### src/rtl/muldiv_seq_pkg.sv
// Shared types and constants for the sequential multiply/divide unit.
package muldiv_seq_pkg;

  localparam int unsigned XLEN       = 32;
  localparam int unsigned ITER_COUNT = 32;
  localparam int unsigned CNT_W      = $clog2(ITER_COUNT);

  typedef logic [XLEN-1:0] reg_t;

  typedef enum logic [1:0] {
    OP_MUL   = 2'd0,
    OP_MULHU = 2'd1,
    OP_DIVU  = 2'd2,
    OP_REMU  = 2'd3
  } muldiv_op_e;

  typedef enum logic {
    ALU_ADD = 1'b0,
    ALU_SUB = 1'b1
  } alu_op_e;

  typedef enum logic [1:0] {
    ST_IDLE = 2'd0,
    ST_RUN  = 2'd1,
    ST_DONE = 2'd2
  } state_e;

  // Division ops use the restoring-divide iteration; the rest use shift-add.
  function automatic logic is_div(input muldiv_op_e op);
    return (op == OP_DIVU) || (op == OP_REMU);
  endfunction

  // MUL and DIVU return the low/quotient word; MULHU and REMU the high/remainder word.
  function automatic logic sel_low(input muldiv_op_e op);
    return (op == OP_MUL) || (op == OP_DIVU);
  endfunction

endpackage

### src/rtl/muldiv_seq_alu.sv
// Shared add/subtract unit: one adder, subtract via inverted operand plus carry-in.
module muldiv_seq_alu
  import muldiv_seq_pkg::*;
(
  input  alu_op_e op,
  input  reg_t    a,
  input  reg_t    b,
  output reg_t    result_c
);

  logic sub;

  // Two's-complement subtract folded into the single adder.
  always_comb begin
    sub      = (op == ALU_SUB);
    result_c = a + (b ^ {XLEN{sub}}) + XLEN'(sub);
  end

endmodule

### src/rtl/muldiv_seq.sv
// Iterative 32-cycle unsigned multiplier/divider with valid/ready handshakes.
// hi/lo hold {hi,lo} for multiply and {rem,quo} for divide.
module muldiv_seq
  import muldiv_seq_pkg::*;
(
  input  logic       clk,
  input  logic       reset,
  input  logic       req_valid,
  output logic       req_ready,
  input  muldiv_op_e req_op,
  input  reg_t       req_a,
  input  reg_t       req_b,
  output logic       resp_valid,
  input  logic       resp_ready,
  output reg_t       resp_result,
  output logic       busy
);

  localparam logic [CNT_W-1:0] CNT_LAST = CNT_W'(ITER_COUNT - 1);

  state_e           state, state_next;
  logic [CNT_W-1:0] cnt, cnt_next;
  muldiv_op_e       op_q, op_next;
  reg_t             b_q, b_next;
  reg_t             hi, hi_next;
  reg_t             lo, lo_next;
  reg_t             result_next;

  alu_op_e          alu_op;
  reg_t             alu_a, alu_b, alu_y;
  logic [XLEN:0]    sh;
  reg_t             sum;
  logic             carry;
  logic             take;
  reg_t             iter_hi, iter_lo;

  muldiv_seq_alu u_alu (
    .op       (alu_op),
    .a        (alu_a),
    .b        (alu_b),
    .result_c (alu_y)
  );

  // ALU operand selection by state and operation.
  always_comb begin
    alu_op = ALU_ADD;
    alu_a  = '0;
    alu_b  = '0;
    if (state == ST_RUN) begin
      if (is_div(op_q)) begin
        alu_op = ALU_SUB;
        alu_a  = sh[XLEN-1:0];
        alu_b  = b_q;
      end else begin
        alu_op = ALU_ADD;
        alu_a  = hi;
        alu_b  = b_q;
      end
    end
  end

  // One shift-add or restoring-divide step.
  always_comb begin
    sh      = {hi, lo[XLEN-1]};
    sum     = hi;
    carry   = 1'b0;
    take    = 1'b0;
    iter_hi = hi;
    iter_lo = lo;
    if (is_div(op_q)) begin
      take    = sh[XLEN] | (sh[XLEN-1:0] >= b_q);
      iter_hi = take ? alu_y : sh[XLEN-1:0];
      iter_lo = {lo[XLEN-2:0], take};
    end else begin
      if (lo[0]) begin
        sum   = alu_y;
        carry = (alu_y < hi);
      end
      iter_hi = {carry, sum[XLEN-1:1]};
      iter_lo = {sum[0], lo[XLEN-1:1]};
    end
  end

  // Next-state and datapath update selection.
  always_comb begin
    state_next  = state;
    cnt_next    = cnt;
    op_next     = op_q;
    b_next      = b_q;
    hi_next     = hi;
    lo_next     = lo;
    result_next = resp_result;
    case (state)
      ST_IDLE: begin
        if (req_valid) begin
          state_next = ST_RUN;
          op_next    = req_op;
          b_next     = req_b;
          hi_next    = '0;
          lo_next    = req_a;
          cnt_next   = '0;
        end
      end
      ST_RUN: begin
        hi_next  = iter_hi;
        lo_next  = iter_lo;
        cnt_next = cnt + CNT_W'(1);
        if (cnt == CNT_LAST) begin
          state_next  = ST_DONE;
          result_next = sel_low(op_q) ? iter_lo : iter_hi;
        end
      end
      ST_DONE: begin
        if (resp_ready) begin
          state_next = ST_IDLE;
        end
      end
      default: state_next = ST_IDLE;
    endcase
  end

  // State, datapath and registered handshake outputs.
  always_ff @(posedge clk) begin
    if (reset) begin
      state       <= ST_IDLE;
      cnt         <= '0;
      op_q        <= OP_MUL;
      b_q         <= '0;
      hi          <= '0;
      lo          <= '0;
      resp_result <= '0;
      req_ready   <= 1'b1;
      resp_valid  <= 1'b0;
      busy        <= 1'b0;
    end else begin
      state       <= state_next;
      cnt         <= cnt_next;
      op_q        <= op_next;
      b_q         <= b_next;
      hi          <= hi_next;
      lo          <= lo_next;
      resp_result <= result_next;
      req_ready   <= (state_next == ST_IDLE);
      resp_valid  <= (state_next == ST_DONE);
      busy        <= (state_next != ST_IDLE);
    end
  end

endmodule

### config.mk
export PLATFORM = ihp-sg13g2
export DESIGN_NAME = muldiv_seq
export DESIGN_NICKNAME = d
export VERILOG_FILES = /design/src/rtl/muldiv_seq_pkg.sv /design/src/rtl/muldiv_seq_alu.sv /design/src/rtl/muldiv_seq.sv
export SDC_FILE = /design/constraint.sdc
export NUM_CORES = 1
export LEC_CHECK = 0
export BUFFER_PORTS_ARGS = -buffer_cell sg13g2_buf_2
export CORE_MARGIN = 20
export CORE_UTILIZATION = 25
export CTS_BUF_LIST = sg13g2_buf_8
export DETAILED_ROUTE_END_ITERATION = 10
export PLACE_DENSITY = 0.45
export SKIP_CTS_REPAIR_TIMING = 1
export SYNTH_ARGS = -nofsm -noshare
export SYNTH_HDL_FRONTEND = slang
export SYNTH_HIERARCHICAL = 1
export SYNTH_SLANG_ARGS = --single-unit
### constraint.sdc
create_clock -name clk -period 3.5 [get_ports clk]
set_input_delay 0.35 -clock clk [delete_from_list [all_inputs] [get_ports clk]]
set_output_delay 0.35 -clock clk [all_outputs]
set_load 0.005 [all_outputs]
==> reports/metrics.yaml, run 1 <==
clock_tree:
  numCtsBuffers: 49
  cts_buffer_depth: 3
  clk_pin_slew_ns: 0.03
  clock_latency_ns: 0.33
  cts_tree: "built"
  clock-sinks: 139
  clk_root_buffer_cell: "buf_8"
  htree_levels: 5
routing:
  first_iter_violations: 826
  vias_per_cell: 5.96
  route.metal4.wl_mm: 1.90
  post_drt_wl_per_cell_um: 27.8
  drt_pass1_iterations: 5
  post-route-drc-count: 0
  drtAntennaViolNets: 0
  routed-wl-metal3_mm: 34.8
  wl_metal2_mm: 36.3
  dr_total_vias: 15600
  wl_mm: 73.0
sta:
  setup_viol: 2
  hold_viol_final: 0
  fmax_mhz: 273
  rsz0062_at_grt: "yes"
  relSlewSlack_pct: 67.3
  drv_slew: 0
  setup_slack_ns: -0.164
  min_period_ns: 3.66
  min_period_over_period_pct: 105
  finalClockSkew_ns: 0.0220
  drv_fanout: 1
  tightest_slew_ns: 0.819
placement:
  gp_congestion: 0.512
  placed_cell_area_mm2: 0.0287
  port_buffers: 104
  dp_hpwl_mm: 60.2
  dp_cells: 2519
cells_and_area:
  antenna_cells: 0
  fillers: 6946
  stdcell_count: 2623
  drive_above_1_share_pct: 11.9
  layout_common_cells: "buf_1, nand2_1, a21oi_1"
  area_growth_syn_to_layout_pct: 21.0
  final_area_mm2: 0.0306
  final_common_cell: "buf_1"
  nets: 2684
worst_setup_path:
  worstPathRequired_ns: 3.70
  cp-end-kind: "flop"
  slowest_stage: "nor3_2"
  worstReg2RegEnd: "hi[31]"
  rr_worst_depth: 29
  path_common_cell: "nor4_2"
  cpPeakStageDelay_ns: 0.21
  worstPathArrival_ns: 3.86
  path_class: "flop to flop"
  worstPathMaxFanout: 8
  rrSetupSlack_ns: -0.16
  worstSetupStartpointType: "flop"
  reg2reg_from: "state[0]"
synthesis:
  syn_area_per_cell_um2: 12.5
  synth_seq_cells: 139
  yosys.area.top_type_share_pct: 26.9
  yosys.area.top_type: "dfrbpq_1"
  ys_top_cells_by_area: "dfrbpq_1, a21oi_1, nand2_1"
  ys_seq_area_share_pct: 26.9
  yosysWarnings: 4
  ys.flop_type: "dfrbpq_1"
  syn_inst: 2016
  synth_area_mm2: 0.0253
  yosysUniqueCellTypes: 39
grt:
  grt_usage_pct: 7.30
  grt_start_max_net_pins: 17
  antenna_found_initial: 0
  grt.overflow.total: 0
  grt_pass1_vias: 15400
  grt_pass1_wl_mm: 109
run:
  drv_cap: 0
min_path:
  min_to: "b_q[2]"
  hold_class: "input port to flop"
  hp-start: "req_b[2]"
  holdPathStages: 3
floorplan:
  core_mm2: 0.0997
  dieWidth_um: 358
  fp.dieH_um: 358
  rows: 83
  start_util_pct: 25.4
  dieArea_mm2: 0.128
  boundaryPins: 105
  taps: 0
power:
  p_per_area_mw_per_mm2: 149
  leakage_nw: 4410
  vdd_ir_drop_max_mv: 4.40
status:
  run_status: "finished, violations left"
  violations: "max-fanout violations, negative setup slack"
[layout make-up]
class	count	area (um2)	area share (%)
Inverter	75	419	1.37
Sequential cell	139	6810	22.3
Clock inverter	11	59.9	0.196
Clock buffer	49	1160	3.78
Tie cell	139	1010	3.30
Multi-Input combinational cell	1599	16100	52.4
Timing Repair Buffer	611	5100	16.7
[worst max-delay path by stage]
stage             start         endpoint  slack [ns]
2_1_floorplan  state[0]  resp_result[31]      0.0002
3_3_place_gp   state[0]           hi[31]       -0.29
3_5_place_dp   state[0]           hi[31]       -0.34
4_1_cts        state[0]  resp_result[31]       -0.38
5_1_grt        state[0]           hi[31]       -0.51
6_report       state[0]           hi[31]       -0.16
[flip-flops by register name, summed over array words and instances (netlist names)]
name         flops
lo              32
req_ready        1
cnt              5
hi              32
busy             1
resp_result     32
op_q             2
resp_valid       1
state            1
b_q             32
[worst max-delay path: cells and delay by family, from the launching register on]
family | cells | cell delay [ns]
AND/OR/NAND/NOR | 12 | 1.50
XOR/XNOR | 4 | 0.55
flip-flops | 1 | 0.20
AO/OA/AOI/OAI | 6 | 0.71
buffers and inverters | 7 | 0.59
[cell usage after synthesis (2+ instances only)]
| master | number |
|---|---|
| mux2_1 | 52 |
| nor4_2 | 3 |
| nand3_1 | 40 |
| nand4_1 | 9 |
| or2_1 | 18 |
| o21ai_1 | 188 |
| buf_2 | 25 |
| buf_4 | 13 |
| nor3_1 | 41 |
| nor2b_2 | 2 |
| buf_8 | 22 |
| nor2_1 | 146 |
| xnor2_1 | 75 |
| nand3b_1 | 8 |
| and4_1 | 4 |
| a21o_1 | 21 |
| nor4_1 | 13 |
| and3_1 | 5 |
| nand2b_1 | 67 |
| nand2_1 | 300 |
| or3_1 | 6 |
| and2_1 | 52 |
| buf_16 | 8 |
| nor3_2 | 4 |
| or4_1 | 5 |
| a221oi_1 | 52 |
| dfrbpq_1 | 139 |
| a22oi_1 | 83 |
| inv_1 | 74 |
| nor2_2 | 2 |
| mux2_2 | 19 |
| xor2_1 | 46 |
| nor2b_1 | 92 |
| a21oi_1 | 245 |
| buf_1 | 133 |
[per-stage QoR]
stage / hold WS [ns] / util (%) / power (mW) / setup slack (ns) / setup TNS (ns)
after global placement: 0.285 / 28.7 / 2.93 / -0.288 / -0.561
after floorplan: 0.278 / - / 2.71 / 0.000239 / 0
after global routing: 0.101 / 30.7 / 4.76 / -0.507 / -1.10
final: 0.194 / 30.7 / 4.57 / -0.164 / -0.309
after CTS: 0.161 / 30.0 / 4.56 / -0.378 / -0.754
after detailed placement: 0.290 / 28.7 / 2.94 / -0.338 / -0.668
[power by group]
group          switching (mW)  total [mW]  internal [mW]
Sequential             0.0467        2.27           2.23
Clock                   0.578        1.62           1.03
Combinational           0.398       0.678          0.280
Total                    1.02        4.57           3.54
[kinds of logic after synthesis]
logic type      after synthesis  synth area share (%)
buf+inv                     277                  10.6
simple gates                818                  27.1
compound gates              589                  23.1
flops                       139                  26.9
mux                          71                  5.23
other cells                   1                0.0287
xor+xnor                    121                  6.95
[per-layer routing]
metal / share of wire, % / vias up / track usage [%]
Metal2: 50 / 7194 / 17.0
Metal1: - / 8059 / -
Metal5: 0.018 / - / 0
Metal3: 48 / 384 / 12.6
Metal4: 2.6 / 2 / 0.00331
Note: power is estimated with default switching activity, not from simulation.
==> run 2, diff against run 1 <==
==> constraint.sdc (replaced) <==
create_clock -name clk -period 3.5 [get_ports clk]
set_input_delay 0 -clock clk [delete_from_list [all_inputs] [get_ports clk]]
set_output_delay 0 -clock clk [all_outputs]
set_load 0.005 [all_outputs]
==> run 2 against run 1 <==
Against the previous run:
- the run still ends with max-fanout violations, negative setup slack unresolved
- global-route usage about the same
- clock power about the same
- power increased by 1.1%
- hold slack got worse by 0.17 ns
- cell count increased by 3.7%
- via count increased by 2.4%
- clock skew decreased by 0.0019 ns
- die area unchanged
- combinational power increased by 9.0%
- critical endpoint unchanged
- highest routed layer is now Metal4
==> reports/metrics.yaml, run 2 (synthesis results as in run 1) <==
status:
  run_status: "finished, violations left"
  violations: "max-fanout violations, negative setup slack"
clock_tree:
  numCtsBuffers: 49
  clk_root_buffer_cell: "buf_8"
  clk_pin_slew_ns: 0.03
  clock-sinks: 139
  cts_buffer_depth: 3
  htree_levels: 5
  clock_latency_ns: 0.33
  cts_tree: "built"
routing:
  post-route-drc-count: 0
  vias_per_cell: 5.89
  first_iter_violations: 846
  wl_mm: 73.9
  drt_pass1_iterations: 5
  drtAntennaViolNets: 0
  dr_total_vias: 16000
  post_drt_wl_per_cell_um: 27.2
cells_and_area:
  fillers: 6840
  nets: 2782
  final_common_cell: "buf_1"
  drive_above_1_share_pct: 11.8
  final_area_mm2: 0.0320
  final_util_pct: 32.1
  area_growth_syn_to_layout_pct: 26.7
  layout_common_cells: "buf_1, nand2_1, a21oi_1"
  antenna_cells: 0
power:
  clkPwrFrac_pct: 34.8
  vdd_ir_drop_max_mv: 2.53
  leakage_nw: 4360
  swShare_pct: 22.1
  combPwrFrac_pct: 16.0
  p_sw_mw: 1.02
  pwr-share-seq_pct: 49.2
  p_per_area_mw_per_mm2: 144
  p_int_mw: 3.59
sta:
  fmax_mhz: 268
  relSlewSlack_pct: 72.4
  setup_slack_ns: -0.229
  drv_slew: 0
  tns_ns: -0.437
  drv_fanout: 1
  min_period_over_period_pct: 107
  hold_viol_final: 0
  finalClockSkew_ns: 0.0201
  min_period_ns: 3.73
  setup_viol: 2
  tightest_slew_ns: 0.693
  rsz0062_at_grt: "yes"
floorplan:
  boundaryPins: 105
  fp.dieH_um: 358
  dieWidth_um: 358
  taps: 0
  dieArea_mm2: 0.128
  rows: 83
  core_mm2: 0.0997
  start_util_pct: 25.4
worst_setup_path:
  path_common_cell: "buf_1"
  cpPeakStageDelay_ns: 0.23
  worstSetupStartpointType: "flop"
  rrSetupSlack_ns: -0.23
  rr_worst_depth: 38
  cp-end-kind: "flop"
  worstPathMaxFanout: 8
  path_class: "flop to flop"
  worstPathArrival_ns: 3.93
  worstPathRequired_ns: 3.70
  worstReg2RegEnd: "hi[31]"
  slowest_stage: "a221oi_1"
  reg2reg_from: "resp_valid"
grt:
  antenna_found_initial: 0
  grt_pass1_wl_mm: 109
  grt_pass1_vias: 15500
  grt.overflow.total: 0
  grt_start_max_net_pins: 17
  grt_usage_pct: 7.28
placement:
  port_buffers: 104
  gp_congestion: 0.510
  dp_hpwl_mm: 60.3
  dp_slack_ns: -0.331
  placed_cell_area_mm2: 0.0288
min_path:
  holdPathStages: 5
  min_to: "lo[26]"
  hp-start: "req_a[26]"
  hold_class: "input port to flop"
run:
  drv_cap: 0
## run 2: changes by cell type in the layout (fill, tap and decap cells not counted), moves of 2 or more
cell / change
dlygate4sd3_1: +71
buf_1: +26
a21oi_1: -3
a21oi_2: +3
nor4_1: -3
nor4_2: +3
nand2_1: +2
nand2_2: -2
## run 2: per-layer routing
| layer | vias to the layer above | wire, um | GRT usage, % |
|---|---|---|---|
| Metal1 | 8263 | - | - |
| Metal2 | 7357 | 36900 | 16.8 |
| Metal3 | 398 | 34800 | 12.7 |
| Metal4 | 0 | 2320 | 0.0530 |
| Metal5 | - | 0 | 0 |
## run 2: layout make-up
cell class                 instances  area [um2]  share of cell area (%)
multi-input combinational       1599       16100                    50.2
sequential                       139        6810                    21.3
tie                              139        1010                    3.15
clock inverter                    11        59.9                   0.187
timing repair buffer             709        6490                    20.3
clock buffer                      49        1160                    3.61
inverter                          75         421                    1.31
## run 2: stage by stage
stage,total power [mW],std cells,hold slack (ns)
global route,4.80,2721,0.0327
finish,4.62,2721,0.0225
detailed placement,2.94,2523,0.175
floorplan,2.71,2154,0.106
global placement,2.94,2523,0.173
CTS,4.56,2583,-0.217
## run 2: power groups by stage
stage	Sequential [mW]	Clock (mW)	Combinational [mW]
2_1_floorplan	2.26	0	0.448
3_3_place_gp	2.29	0	0.652
3_5_place_dp	2.29	0	0.654
4_1_cts	2.27	1.64	0.657
5_1_grt	2.28	1.71	0.814
6_report	2.27	1.61	0.739
## run 2: worst max-delay path, delay by kind of cell, from the launching register on
| family | cells | cell delay, ns |
|---|---|---|
| buffers and inverters | 25 | 1.85 |
| AOI/OAI and AO/OA | 7 | 0.89 |
| xor gates and xnor gates | 3 | 0.42 |
| and+or+nand+nor | 3 | 0.23 |
| DFF | 1 | 0.19 |
## run 2: worst max path at each step
| stage | cells after the start | startpoint | endpoint | slack (ns) |
|---|---|---|---|---|
| 6_report | 38 | resp_valid | hi[31] | -0.23 |
| 4_1_cts | 28 | state[0] | hi[31] | -0.41 |
| 3_3_place_gp | 28 | resp_valid | hi[31] | -0.24 |
| 5_1_grt | 37 | resp_valid | hi[31] | -0.58 |
| 3_5_place_dp | 30 | state[0] | hi[31] | -0.33 |
| 2_1_floorplan | 29 | state[0] | resp_result[31] | 0.0002 |
==> run 3, diff against run 2 <==
SKIP_CTS_REPAIR_TIMING = not set   (was 1)
==> run 3 against run 2 <==
Against the previous run:
- the flow still finishes with violations (max-fanout violations, negative setup slack)
- sequential power about the same
- worst setup slack lost 0.025 ns
- via count about the same
- combinational power hardly changed
- count of clock-buffer cells in the layout unchanged
- register-to-register slack lost 0.03 ns
- clock skew shrank 0.0018 ns
- routed wire length decreased by 0.11%
- critical endpoint unchanged
- highest routed layer unchanged
==> reports/metrics.yaml, run 3 (synthesis results as in run 1) <==
floorplan:
  boundaryPins: 105
  core_mm2: 0.0997
  fp.dieH_um: 358
  dieWidth_um: 358
  dieArea_mm2: 0.128
  rows: 83
  taps: 0
  start_util_pct: 25.4
worst_setup_path:
  crit_family: "compound AO/OA/AOI/OAI gates"
  worstReg2RegEnd: "hi[31]"
  worstPathRequired_ns: 3.70
  worstPathArrival_ns: 3.95
  worstSetupStartpointType: "flop"
  critPathBufInv: 7
  path_class: "flop to flop"
  rr_worst_depth: 29
  path_common_cell: "buf_1"
  rrSetupSlack_ns: -0.25
  reg2reg_from: "state[0]"
  cp-end-kind: "flop"
  slowest_stage: "nand3b_1"
  worstPathMaxFanout: 5
  cpPeakStageDelay_ns: 0.23
sta:
  finalClockSkew_ns: 0.0183
  fmax_mhz: 266
  drv_fanout: 1
  rsz0062_at_grt: "yes"
  setup_slack_ns: -0.254
  tightest_slew_ns: 0.749
  min_period_over_period_pct: 107
  relSlewSlack_pct: 70.1
  drv_slew: 0
  min_period_ns: 3.75
  setup_viol: 2
  hold_slack_ns: 0.0394
  hold_viol_final: 0
power:
  vdd_ir_drop_max_mv: 2.53
  leakage_nw: 4360
  p_per_area_mw_per_mm2: 144
grt:
  grt.overflow.total: 0
  grt_start_max_net_pins: 17
  antenna_found_initial: 0
  grt_usage_pct: 7.44
  grt_pass1_vias: 16000
  grt_pass1_wl_mm: 112
min_path:
  min_to: "lo[0]"
  hp-start: "reset"
  holdPathStages: 3
  hold_class: "input port to flop"
routing:
  dr_total_vias: 16000
  vias_per_cell: 5.87
  drt_pass1_iterations: 4
  wl_mm: 73.9
  drtAntennaViolNets: 0
  post-route-drc-count: 0
  first_iter_violations: 863
  route.metal4.wl_mm: 1.99
  post_drt_wl_per_cell_um: 27.1
  routed-wl-metal3_mm: 34.8
  wl_metal2_mm: 37.1
clock_tree:
  clk_pin_slew_ns: 0.03
  clock-sinks: 139
  cts_tree: "built"
  clock_latency_ns: 0.33
  clk_root_buffer_cell: "buf_8"
  htree_levels: 5
  numCtsBuffers: 49
  cts_buffer_depth: 3
placement:
  dp_hpwl_mm: 60.3
  gp_congestion: 0.510
  port_buffers: 104
  placed_cell_area_mm2: 0.0288
cells_and_area:
  final_area_mm2: 0.0321
  layout_common_cells: "buf_1, nand2_1, a21oi_1"
  area_growth_syn_to_layout_pct: 27.0
  antenna_cells: 0
  nets: 2788
  drive_above_1_share_pct: 11.4
  final_common_cell: "buf_1"
status:
  violations: "max-fanout violations, negative setup slack"
  run_status: "finished, violations left"
run:
  drv_cap: 0
==> run 3: cell count changes in the layout (fill, tap and decap cells not counted), sizes merged <==
cell         delta
buf             +5
dlygate4sd3     +1
==> run 3: power by group <==
part	switching, mW	total, mW	internal, mW
Combinational	0.409	0.739	0.330
Sequential	0.0447	2.27	2.23
Clock	0.569	1.61	1.03
==> run 3: layer usage <==
metal,track usage (%),part of all wire (%),vias to the layer above
Metal3,12.7,47,356
Metal2,17.4,50,7378
Metal5,0,0,-
Metal1,-,-,8278
Metal4,0.0960,2.7,0
==> run 3: repair_timing <==
action                                  CTS  global route
hold endpoints to repair                 67             0
hold buffers                             72             0
resized for setup                        48            34
pin swaps                                49            31
cloned                                    0             0
setup buffers                            65            16
endpoints found under the setup margin    2            14
==> run 3: worst max-delay path by stage <==
stage          startpoint  depth (start not counted)              end  slack (ns)
2_1_floorplan    state[0]                         29  resp_result[31]      0.0002
3_3_place_gp   resp_valid                         28           hi[31]       -0.24
3_5_place_dp     state[0]                         30           hi[31]       -0.33
4_1_cts          state[0]                         30           hi[31]       -0.15
5_1_grt          state[0]                         29           hi[31]       -0.55
6_report         state[0]                         29           hi[31]       -0.25
==> run 3: cell type report <==
cell class              instances  area [um2]
repair buffers                715        6570
flip-flops and latches        139        6810
clock buffers                  49        1160
tie cells                     139        1010
fillers                      6833       67600
inverters                      75         423
multi-input cells            1599       16100
clock inverters                11        59.9
==> run 3: through the flow <==
step	util [%]	power, mW	setup WS [ns]	cells	TNS, ns
floorplan	-	2.71	0.000239	2154	0
finish	32.2	4.62	-0.254	2727	-0.470
detailed placement	28.9	2.94	-0.331	2523	-0.651
global route	32.2	4.80	-0.546	2727	-1.40
global placement	28.9	2.94	-0.244	2523	-0.468
CTS	32.0	4.63	-0.146	2719	-0.283
==> run 3: tightest hold or removal path: cells and delay by family <==
kind / cells / cell delay, ns
buffers and inverters: 2 / 0.26
AO/OA/AOI/OAI: 1 / 0.07
